$ cat src/rtl/core_sequencer.sv
// Instruction sequencer: fetches from imem, broadcasts to all cores (1 instr / 2 cycles), and
// arbitrates the cores' host RAM port; optional SEQ_AUTO_SWAP_EN issues a buffer swap on HALT.
module core_sequencer #(
  parameter  int INSTRUCTION_WIDTH = 15,
  parameter  int ADDRESS_WIDTH     = 16,
  parameter  int PC_WIDTH          = 10,
  parameter  int NUM_CORES         = 4,
  localparam int SEL_WIDTH         = (NUM_CORES > 1) ? $clog2(NUM_CORES) : 1
) (
  input  logic                         clk,
  input  logic                         rst_n,
  input  logic                         start,
  input  logic [PC_WIDTH-1:0]          start_pc,
  output logic                         imem_rd,
  output logic [PC_WIDTH-1:0]          imem_addr,
  input  logic [INSTRUCTION_WIDTH-1:0] imem_data,
  output logic [INSTRUCTION_WIDTH-1:0] instruction,
  output logic                         issue_valid,
  input  logic                         host_req,
  input  logic [SEL_WIDTH-1:0]         host_sel,
  input  logic                         host_wren,
  input  logic [ADDRESS_WIDTH-1:0]     host_address,
  output logic                         host_gnt,
  output logic [NUM_CORES-1:0]         cpen,
  output logic                         wren,
  output logic [ADDRESS_WIDTH-1:0]     address,
  output logic                         busy,
  output logic                         done,
  output logic [PC_WIDTH-1:0]          pc,
  output logic [15:0]                  instr_count
);

  localparam logic [INSTRUCTION_WIDTH-1:0] NOP = INSTRUCTION_WIDTH'(15'h0028);

`ifdef SEQ_AUTO_SWAP_EN
  localparam logic [INSTRUCTION_WIDTH-1:0] SWAP_OP = INSTRUCTION_WIDTH'(15'h0026);
  typedef enum logic [2:0] {S_IDLE, S_FETCH, S_EXEC, S_PAUSE, S_DONE, S_SWAP} state_t;
`else
  typedef enum logic [2:0] {S_IDLE, S_FETCH, S_EXEC, S_PAUSE, S_DONE} state_t;
`endif

  state_t                         state_q, state_d;
  logic [PC_WIDTH-1:0]            pc_q, pc_d;
  logic [15:0]                    cnt_q, cnt_d;
  logic [INSTRUCTION_WIDTH-1:0]   instr_q, instr_d;
  logic                           iv_q, iv_d;
  logic                           is_halt;

  assign is_halt = ~imem_data[0] && (imem_data[5:1] == 5'b11111);

  always_comb begin
    state_d = state_q;
    pc_d    = pc_q;
    cnt_d   = cnt_q;
    instr_d = NOP;
    iv_d    = 1'b0;
    case (state_q)
      S_IDLE, S_DONE: begin
        if (start && !host_req) begin
          pc_d    = start_pc;
          cnt_d   = '0;
          state_d = S_FETCH;
        end
      end
      S_FETCH: state_d = S_EXEC;
      S_EXEC: begin
        if (is_halt) begin
`ifdef SEQ_AUTO_SWAP_EN
          instr_d = SWAP_OP;
          iv_d    = 1'b1;
          state_d = S_SWAP;
`else
          state_d = S_DONE;
`endif
        end else begin
          instr_d = imem_data;
          iv_d    = 1'b1;
          pc_d    = pc_q + PC_WIDTH'(1);
          if (cnt_q != 16'hFFFF) cnt_d = cnt_q + 16'd1;
          state_d = host_req ? S_PAUSE : S_FETCH;
        end
      end
      S_PAUSE: if (!host_req) state_d = S_FETCH;
`ifdef SEQ_AUTO_SWAP_EN
      S_SWAP: state_d = S_DONE;
`endif
      default: state_d = S_IDLE;
    endcase
  end

  always_ff @(posedge clk or negedge rst_n) begin
    if (!rst_n) begin
      state_q <= S_IDLE;
      pc_q    <= '0;
      cnt_q   <= '0;
      instr_q <= NOP;
      iv_q    <= 1'b0;
    end else begin
      state_q <= state_d;
      pc_q    <= pc_d;
      cnt_q   <= cnt_d;
      instr_q <= instr_d;
      iv_q    <= iv_d;
    end
  end

  assign imem_rd     = (state_q == S_FETCH);
  assign imem_addr   = pc_q;
  assign instruction = instr_q;
  assign issue_valid = iv_q;
  assign pc          = pc_q;
  assign instr_count = cnt_q;
  assign done        = (state_q == S_DONE);
`ifdef SEQ_AUTO_SWAP_EN
  assign busy        = state_q inside {S_FETCH, S_EXEC, S_PAUSE, S_SWAP};
`else
  assign busy        = state_q inside {S_FETCH, S_EXEC, S_PAUSE};
`endif

  // Host owns the port only between fetch/issue pairs, never mid-pair.
  assign host_gnt = host_req && (state_q inside {S_IDLE, S_PAUSE, S_DONE});
  assign wren     = host_wren && host_gnt;
  assign address  = host_gnt ? host_address : '0;

  always_comb begin
    cpen = '0;
    for (int i = 0; i < NUM_CORES; i++)
      cpen[i] = host_gnt && (int'(host_sel) == i);
  end

endmodule

$ cat config.mk
export PLATFORM = asap7
export DESIGN_NAME = core_sequencer
export DESIGN_NICKNAME = d
export VERILOG_FILES = /design/src/rtl/core_sequencer.sv
export SDC_FILE = /design/constraint.sdc
export NUM_CORES = 1
export LEC_CHECK = 0
export BUFFER_PORTS_ARGS = -buffer_cell BUFx2_ASAP7_75t_R
export CORE_UTILIZATION = 45
export CORNER = TC
export DETAILED_ROUTE_END_ITERATION = 8
export PLACE_DENSITY = 0.75
export SETUP_SLACK_MARGIN = 40.0
export SLEW_MARGIN = 20
export SYNTH_ARGS = -nofsm -noshare
export SYNTH_HDL_FRONTEND = slang
export SYNTH_SLANG_ARGS = --single-unit
$ cat constraint.sdc
# times in ps, capacitances in fF
create_clock -name clk -period 344 [get_ports clk]
set_input_delay 51.6 -clock clk [delete_from_list [all_inputs] [get_ports clk]]
set_output_delay 51.6 -clock clk [all_outputs]
set_load 5 [all_outputs]
==> impl_results.md, run 1 <==
- RSZ-0062 raised after global routing: true
- Placer congestion estimate: ~0.6
- CP startpoint kind: flop
- Share of cells above drive strength 1: 50.72%
- CP peak stage delay: 76 ps
- Top cells by area, synth: DFFASRHQNx1 (43%), AND2x2 (7.8%), INVx1 (5.7%), OAI22x1 (5.6%), BUFx2 (4.4%)
- Top cell family by delay on the critical path: flip-flops
- Most common cell in the synthesized netlist: INVx1
- Register-to-Register Path Depth: 8
- Final setup violation count: 0
- Io pins: around 130
- Mapped Area: between 30 and 40 sq um
- First-pass GRT wire length: 1524 um
- Synthesis-to-finish area growth: 43.02%
- Clock Latency Late Sink: about 58 ps
- Status: finished clean
- Seq/Total Area, Yosys: a little over two fifths
- Maximum number of pins on one net before global-route repair: 29
- YS warnings: 1
- CP Class: flop to flop
- Mean area per synthesized cell: approximately 0.13 sq um
- RR Startpoint: state_q[1]
- Max-slew violation count: 0
- CTS Buf Count: 5
- Clock Sinks: 45
- Hold_sp: imem_data[13]
- Async S/R FF share, synth: 100.0%
- Fillers: ~450
- Slew HR: between 50% and 60%
- Syn Inst Count: around 300
- Yosys top cell by area: DFFASRHQNx1
- Clk buf depth: 2
- FMAX: between 3000 and 4000 MHz
- Die width: roughly 11 um
- Pwr Density: between 15000 and 20000 mW/mm^2
- Crit. path cell count: 8
- Slowest CP cell: DFFASRHQNx1
- Die ar.: between 100 and 150 sq um
- M2 Wirelength: approximately 310 um
- Final Cell Area: 56.32 sq um
- Cell variety after synth: 30
- Vias/cell: slightly above 6
- Final WL: about 1000 um
- Placed cell areas: 50.93 sq um
- # H-tree levels: 2
- Mean routed wirelength per cell: between 1.5 and 2 um
- Endpoints failing hold: 0
- WP buf/inv: 3
- Maximum vdd drop: approximately 4400 uV
- M4 routed WL: between 100 and 150 um
- Vias in the first global route: 3265
- Synth Flop Type: DFFASRHQNx1
- Diode count: 0
- CP Cell Sequence: BUFx3 > AND2x4 > BUFx3 > OR5x1 > OA21x2 > BUFx3 > AO21x1 > OAI21x1
- Port buffer count: 124
- Remaining DRCs: 0
- CP Capture Type: flop
- Top cell type's share of synthesized area: 43.32%
- Yosys reg bits: 45
- Post-layout nets: ~540
- DP Wirelength: between 700 and 800 um
- Final period utilization: between 90% and 100%
- M3 WL: 478 um
- Die H: between 10 and 15 um
- Cell Rows: 34
- CTS tree: built
- Total gr overflow: 0
- Final Skew: around 6.0 ps
- Clock Tree Root: BUFx2
- Worst Max-Slew Pin Slew: approximately 130 ps
- Setup TNS Final: 0 ps
- Initial Utilization: between 40 and 50%
- Post-layout min period: roughly 310 ps
- Initial drt markers: around 80
- Util after Layout: roughly two thirds
- Via count: 3470
- Worst Path Required: roughly 380 ps
- Antenna viol nets, final: 0
- Worst EP arrival: ~350 ps
- Lkg Pwr: 47.90 nW
- Min-delay worst type: primary input to flop
- Clock transition at path regs: around 45 ps
- Worst Hold Depth: 2
- Most used cell, CP: BUFx3
- Top cells by count, synth: INVx1 (51), DFFASRHQNx1 (45), AND2x2 (35)
- Crit path from: state_q[1]
- Iteration count of the initial detailed-routing pass: 3
- Crit Path Max Fanout: 6
- GRT Overall Usage: a little under a tenth
- Max-cap viol count: 0
- Core area: approximately 85 sq um
worst register-to-register path, stage by stage, from the launching register on:
cell         delay (ps)
DFFASRHQNx1          76
BUFx3                29
AND2x4               22
BUFx3                20
OR5x1                51
OA21x2               35
BUFx3                27
AO21x1               26
OAI21x1               9
cell type report:
class / instances / area (sq um) / share of cell area, %
clock buffer: 6 / 0.5686 / 1.010
tap: 68 / 1.983 / 3.521
multi-input combinational: 179 / 18.75 / 33.29
clock inverter: 2 / 0.2041 / 0.3624
tie: 45 / 1.968 / 3.495
timing repair buffer: 161 / 13.53 / 24.02
sequential: 45 / 17.06 / 30.29
inverter: 51 / 2.260 / 4.012
metrics by stage:
stage               power [mW]  setup slack, ps  instances  hold slack [ps]
floorplan               0.6599            27.59        343            24.93
finish                  0.9301            29.66        557            3.918
global route            0.9611            22.19        557           0.1539
detailed placement      0.7538            24.61        517            60.99
CTS                     0.8959            29.98        538            2.478
global placement        0.7483            27.17        517            61.20
logic make-up after synthesis:
kind of cell / after synthesis / synth area share, %
AND/OR/NAND/NOR: 107 / 24.88
XOR/XNOR: 1 / 0.4073
buffers and inverters: 79 / 11.44
flip-flops: 45 / 43.32
AO/OA/AOI/OAI: 66 / 19.84
other: 1 / 0.1111
path summary, 6_finish.rpt:
| path | to | slack [ps] |
|---|---|---|
| worst max-delay path | instr_count[12] | 30 |
| worst min-delay path | instruction[13] | 4 |
| worst max register to register | instr_count[12] | 30 |
| worst min register to register | instr_count[5] | 59 |
| max in group asynchronous | instruction[8] | 246 |
| min in group asynchronous | instruction[10] | 7 |
sequential cells by signal, indices dropped and copies added (netlist names):
signal	flops
instr_count	16
instruction	15
state_q	3
issue_valid	1
imem_addr	10
metal layers:
metal | part of all wire, % | GRT usage, % | up-vias
M2 | 32 | 19.02 | 1805
M6 | 0 | 0 | 0
M3 | 48 | 18.85 | 260
M5 | 7.6 | 4.503 | 0
M1 | - | - | 1316
M4 | 12 | 2.970 | 89
M7 | 0 | 0 | -
power breakdown:
part / internal (mW) / leakage, nW / total [mW] / switching [mW]
sequential: 0.178 / 7.15 / 0.211 / 0.0329
combinational: 0.271 / 39.9 / 0.633 / 0.362
clock: 0.0307 / 0.904 / 0.0861 / 0.0554
cells in the final DEF, fill, tap and decap left out, types with 6 or more instances in the layout:
| master | n |
|---|---|
| BUFx2 | 113 |
| INVx1 | 49 |
| DFFASRHQNx1 | 45 |
| TIEHIx1 | 45 |
| BUFx3 | 35 |
| AND2x2 | 31 |
| AND3x1 | 17 |
| BUFx6f | 17 |
| AO21x1 | 16 |
| OAI22x1 | 15 |
| OR2x2 | 14 |
| OR3x1 | 13 |
| OA21x2 | 12 |
| OAI21x1 | 9 |
| NAND2x1 | 7 |
| OA211x2 | 7 |
| AOI22x1 | 6 |
what timing repair did:
item / 4_1_cts / 5_1_grt
hold endpoints to repair: 0 / 7
gates cloned: 3 / 2
hold buffers: 0 / 7
setup buffers: 10 / 10
gates resized for setup: 56 / 11
setup endpoints to repair: 59 / 33
pin swaps: 18 / 15
No activity file was read; power rests on OpenSTA's default activity.
==> inputs of run 2 (changes only) <==
- REMOVE_ABC_BUFFERS: unset -> 1
==> impl_results.md, run 2 (synthesis results as in run 1) <==
- Status: finished clean
- Max FFs per register: 16 (unchanged)
- Clock transition at path regs: 49 ps (+4 ps)
- Pwr Density: 16730 mW/mm^2 (+1.3%)
- GRT Overall Usage: 8.918% (-0.31 points)
- Antenna viol nets, final: 0 (unchanged)
- Vias/cell: 6.160 (-1.1%)
- CTS tree: built
- Worst Path Required: 292 ps (-90 ps)
- Maximum vdd drop: 4950 uV (+13%)
- Endpoints failing hold: 0 (unchanged)
- Die width: 11.35 um (unchanged)
- Setup TNS Final: 0 ps (unchanged)
- Clk buf depth: 2 (unchanged)
- Remaining DRCs: 0 (unchanged)
- Clock Latency Late Sink: 60 ps (+2 ps)
- Worst Max-Slew Pin Slew: 139.6 ps (+9.946 ps)
- Slew HR: 56.38% (-3.1 points)
- Initial drt markers: 79 (-2.5%)
- Diode count: 0 (unchanged)
- Cell Rows: 34 (unchanged)
- Lkg Pwr: 51.74 nW (+8.0%)
- M3 WL: 482 um (+0.84%)
- CP Capture Type: output pin
- Tot Pwr: 0.9853 mW (+5.9%)
- Placer congestion estimate: 0.5366 (-8.5%)
- Fillers: 481 (+8.1%)
- CP Class: flop to output pin
- Max-cap viol count: 0 (unchanged)
- Placed cell areas: 50.93 sq um (unchanged)
- Min-delay worst type: primary input to flop
- Max-slew violation count: 0 (unchanged)
- Mean routed wirelength per cell: 1.763 um (-0.62%)
- Final Skew: 7.110 ps (+1.087 ps)
- DP Wirelength: 694.4 um (-4.5%)
- Share of cells above drive strength 1: 52.10% (+1.4 points)
- Commonest non-fill, non-tap cell in the layout: BUFx2
- Worst EP arrival: 272 ps (-81 ps)
- First-pass GRT wire length: 1481 um (-2.8%)
- Slowest CP cell: DFFASRHQNx1
- Final period utilization: 93.94% (+2.6 points)
- Core area: 85.26 sq um (unchanged)
- Io pins: 125 (unchanged)
- Clock Tree Root: BUFx2
- CP Cell Sequence: INVx1 > AND3x4 > OA21x2 > AND3x1 > BUFx3
- Final Cell Area: 58.90 sq um (+4.6%)
- Post-layout nets: 548 (+2.2%)
- M2 Wirelength: 336 um (+7.0%)
- # H-tree levels: 2 (unchanged)
- CP peak stage delay: 77 ps (about the same)
- CP startpoint kind: flop
- RSZ-0062 raised after global routing: true
- Die ar.: 128.9 sq um (unchanged)
- Post-placement cell count: 517 (unchanged)
- Initial Utilization: 46.19% (unchanged)
- Port buffer count: 124 (unchanged)
- Vias in the first global route: 3210 (-1.7%)
- M4 routed WL: 135 um (+13%)
- Fin cells: 569 (+2.2%)
- Total gr overflow: 0 (unchanged)
- Synthesis-to-finish area growth: 49.57%
- Maximum number of pins on one net before global-route repair: 31 (+6.9%)
- Via count: 3505 (+1.0%)
- CTS Buf Count: 5 (unchanged)
- Die H: 11.35 um (unchanged)
- Post-layout min period: 323.2 ps (+8.819 ps)
- FMAX: 3094 MHz (-2.7%)
- Clock Sinks: 45 (unchanged)
- Final setup violation count: 0 (unchanged)
- Crit Path Max Fanout: 6 (unchanged)
- Commonest cells after routing, fill and taps aside: BUFx2 (117), INVx1 (51), DFFASRHQNx1 (45), TIEHIx1 (45)
- Final WL: 1003 um (+1.5%)
- Iteration count of the initial detailed-routing pass: 4 (+1)
[run 2: final cells by class]
| cell class | count | area, sq um | area share, % |
|---|---|---|---|
| Sequential cell | 45 | 17.06 | 28.96 |
| Timing Repair Buffer | 173 | 15.28 | 25.94 |
| Clock buffer | 5 | 0.3645 | 0.6188 |
| Tie cell | 45 | 1.968 | 3.342 |
| Tap cell | 68 | 1.983 | 3.366 |
| Multi-Input combinational cell | 179 | 19.51 | 33.12 |
| Clock inverter | 3 | 0.5103 | 0.8663 |
| Inverter | 51 | 2.231 | 3.787 |
[run 2: what timing repair did]
item / in CTS / in global routing
setup buffers: 17 / 10
hold endpoints to repair: 0 / 11
resized for setup: 67 / 24
hold buffers: 0 / 11
gates cloned: 3 / 3
pin swaps: 22 / 26
endpoints found under the setup margin: 50 / 49
[run 2: critical path, delay by kind of cell, from the launching register on]
| kind | cells | cell delay [ps] |
|---|---|---|
| buffers and inverters | 2 | 45 |
| AO/OA/AOI/OAI | 1 | 30 |
| AND/OR/NAND/NOR | 2 | 59 |
| flip-flops | 1 | 77 |
[run 2: metrics by stage]
step | hold slack, ps | utilization (%) | setup WS, ps
4_1_cts | 1.267 | 65.24 | 22.67
6_report | 4.043 | 69.08 | 20.84
5_1_grt | 0.5221 | 69.08 | 13.47
3_5_place_dp | 61.38 | 59.73 | 22.40
2_1_floorplan | 24.93 | - | -47.45
3_3_place_gp | 59.41 | 59.73 | 22.24
[run 2: worst paths after layout]
kind,startpoint,to,slack (ps),depth (start not counted)
max,state_q[1],cpen[0],21,5
min reg2reg,instr_count[14],instr_count[14],59,1
min in group asynchronous,rst_n,instr_count[4],6,1
min,imem_data[4],instruction[4],4,2
max reg2reg,state_q[1],instr_count[14],32,7
max in group asynchronous,rst_n,instr_count[11],242,2
[run 2: metal layers]
metal  vias up  part of all wire, %  GRT usage, %
M4          59                   13         3.417
M7           -                    0             0
M2        1855                   33         19.46
M5           0                  4.9         3.245
M6           0                    0             0
M1        1342                    -             -
M3         249                   48         17.74
[run 2: where the power goes]
group	leakage [nW]	internal [mW]	total (mW)	switching [mW]
combinational	43.9	0.318	0.693	0.375
clock	0.713	0.0207	0.0790	0.0583
sequential	7.15	0.178	0.214	0.0360
total	51.7	0.516	0.985	0.469
==> inputs of run 3 (changes only) <==
- clock period: 344 -> 325 ps (I/O delays scaled with it)
==> impl_results.md, run 3 (synthesis results as in run 1) <==
- Endpoints failing hold: 0 (unchanged)
- Initial drt markers: 87 (+10%)
- Worst EP arrival: 274 ps (+2 ps)
- RSZ-0062 raised after global routing: true
- Post-layout min period: 322.4 ps
- Clock Sinks: 45 (unchanged)
- FMAX: 3101 MHz
- Setup TNS Final: 0 ps (unchanged)
- CP startpoint kind: flop
- Io pins: 125 (unchanged)
- Clk buf depth: 2 (unchanged)
- CP Class: flop to output pin
- Share of cells above drive strength 1: 51.81% (-0.29 points)
- CP peak stage delay: 70 ps (-7 ps)
- Final setup violation count: 0 (unchanged)
- Port buffer count: 124 (unchanged)
- Clock transition at path regs: 45 ps (-3 ps)
- Placer congestion estimate: 0.5320 (-0.86%)
- Cell Rows: 34 (unchanged)
- Final period utilization: roughly 100%
- Seq pwr share: 22.4% (+0.7 points)
- Maximum vdd drop: 5786 uV (+17%)
- Clock share of power: 9.2% (+1.2 points)
- Slowest CP cell: DFFASRHQNx1
- Worst Path Required: 276 ps (-16 ps)
- Final Skew: 6.132 ps (-0.9776 ps)
- Clock Tree Root: BUFx2
- First-pass GRT wire length: 1480 um (about the same)
- Final WL: 950 um (-5.3%)
- Die H: 11.35 um (unchanged)
- Commonest non-fill, non-tap cell in the layout: BUFx2
- Multi-input gate area: 18.39 sq um (-5.8%)
- Clock Latency Late Sink: 58 ps (-2 ps)
- Most used cell, CP: BUFx3
- Internal power of the cells: 0.5102 mW (-1.2%)
- Max FFs per register: 16 (unchanged)
- Worst Max-Slew Pin Slew: 87.16 ps (-52.43 ps)
- Hold Slack: 4.264 ps (+0.2217 ps)
- Antenna viol nets, final: 0 (unchanged)
- Register area: 17.06 sq um (unchanged)
- Pwr Density: 17390 mW/mm^2 (+4.0%)
- Remaining DRCs: 0 (unchanged)
- Min-delay worst type: primary input to flop
- DP Wirelength: 702 um (+1.1%)
- Crit Path Max Fanout: 6 (unchanged)
- Iteration count of the initial detailed-routing pass: 2 (-2)
- CTS tree: built
- Mean routed wirelength per cell: 1.678 um (-4.8%)
- Post-layout nets: 545 (-0.55%)
- Maximum number of pins on one net before global-route repair: 25 (-19%)
- Die ar.: 128.9 sq um (unchanged)
- Total gr overflow: 0 (unchanged)
- Slew HR: 72.76% (+16 points)
- Max-cap viol count: 0 (unchanged)
- Fillers: 473 (-1.7%)
- CP Cell Sequence: BUFx3 > INVx3 > AND3x4 > OA21x2 > AND3x1 > BUFx3
- Comb power frac: 68.3% (-2.0 points)
- Status: finished clean
- Via count: 3452 (-1.5%)
- Vias/cell: 6.099 (-0.99%)
- Initial Utilization: 46.19% (unchanged)
- GRT Overall Usage: 8.862% (-0.056 points)
- Net Sw Frac: 48.32% (+0.72 points)
- Lkg Pwr: 47.90 nW (-7.4%)
- # H-tree levels: 2 (unchanged)
- Commonest cells after routing, fill and taps aside: BUFx2 (119), INVx1 (49), DFFASRHQNx1 (45), TIEHIx1 (45), BUFx3 (36)
- CTS Buf Count: 5 (unchanged)
- Switching Power: 0.4771 mW (+1.7%)
- Max-slew violation count: 0 (unchanged)
- Vias in the first global route: 3272 (+1.9%)
- Die width: 11.35 um (unchanged)
- Synthesis-to-finish area growth: 44.13%
- Diode count: 0 (unchanged)
- CP Capture Type: output pin
- Core area: 85.26 sq um (unchanged)
==> run 3: worst paths after layout <==
check / from / end / slack (ps) / cells past startpoint
max: state_q[1] / cpen[2] / 3 / 6
min: start_pc[5] / imem_addr[5] / 4 / 3
max reg2reg: state_q[1] / instr_count[14] / 27 / 6
min reg2reg: instr_count[6] / instr_count[6] / 58 / 1
max in group asynchronous: rst_n / instruction[11] / 239 / 3
min in group asynchronous: rst_n / instr_count[3] / 4 / 2
==> run 3: final cells by class <==
type | count | share of cell area [%]
Sequential cell | 45 | 30.05
Timing Repair Buffer | 172 | 25.22
Inverter | 51 | 4.007
Tap cell | 68 | 3.493
Clock buffer | 6 | 1.002
Clock inverter | 2 | 0.3596
Tie cell | 45 | 3.468
Multi-Input combinational cell | 177 | 32.39
==> run 3: layer usage <==
layer	track usage, %	wire (um)
M2	18.39	323
M3	18.04	445
M4	4.248	138
M5	2.848	43
M6	0	0
M7	0	0
==> run 3: stage by stage <==
stage	setup WS (ps)	util, %	power [mW]	area, sq um	cells
floorplan	-66.45	-	0.6501	39.03	315
CTS	4.639	64.86	0.9665	55.30	549
finish	2.561	66.57	0.9873	56.76	566
global placement	25.60	60.65	0.8049	51.72	526
global route	-6.513	66.57	1.022	56.76	566
detailed placement	24.83	60.65	0.8099	51.72	526
==> run 3: worst max-delay path, delay by kind of cell, from the launching register on <==
kind            cells  cell delay (ps)
buf+inv             3               60
simple gates        2               55
flops               1               70
compound gates      1               30
==> run 3: power groups by stage <==
stage                     combinational [mW]  sequential (mW)  clock (mW)
after detailed placement               0.580            0.230           0
after global placement                 0.576            0.229           0
after CTS                              0.652            0.222      0.0923
final                                  0.675            0.222      0.0911
after global routing                   0.700            0.225      0.0969
after floorplan                        0.418            0.232           0
==> run 3: timing repair <==
action | CTS | global route
gates cloned | 3 | 0
gates resized for setup | 57 | 3
setup buffers | 11 | 5
hold endpoints to repair | 13 | 12
setup endpoints to repair | 60 | 61
hold buffers | 1 | 12
pin swaps | 20 | 2
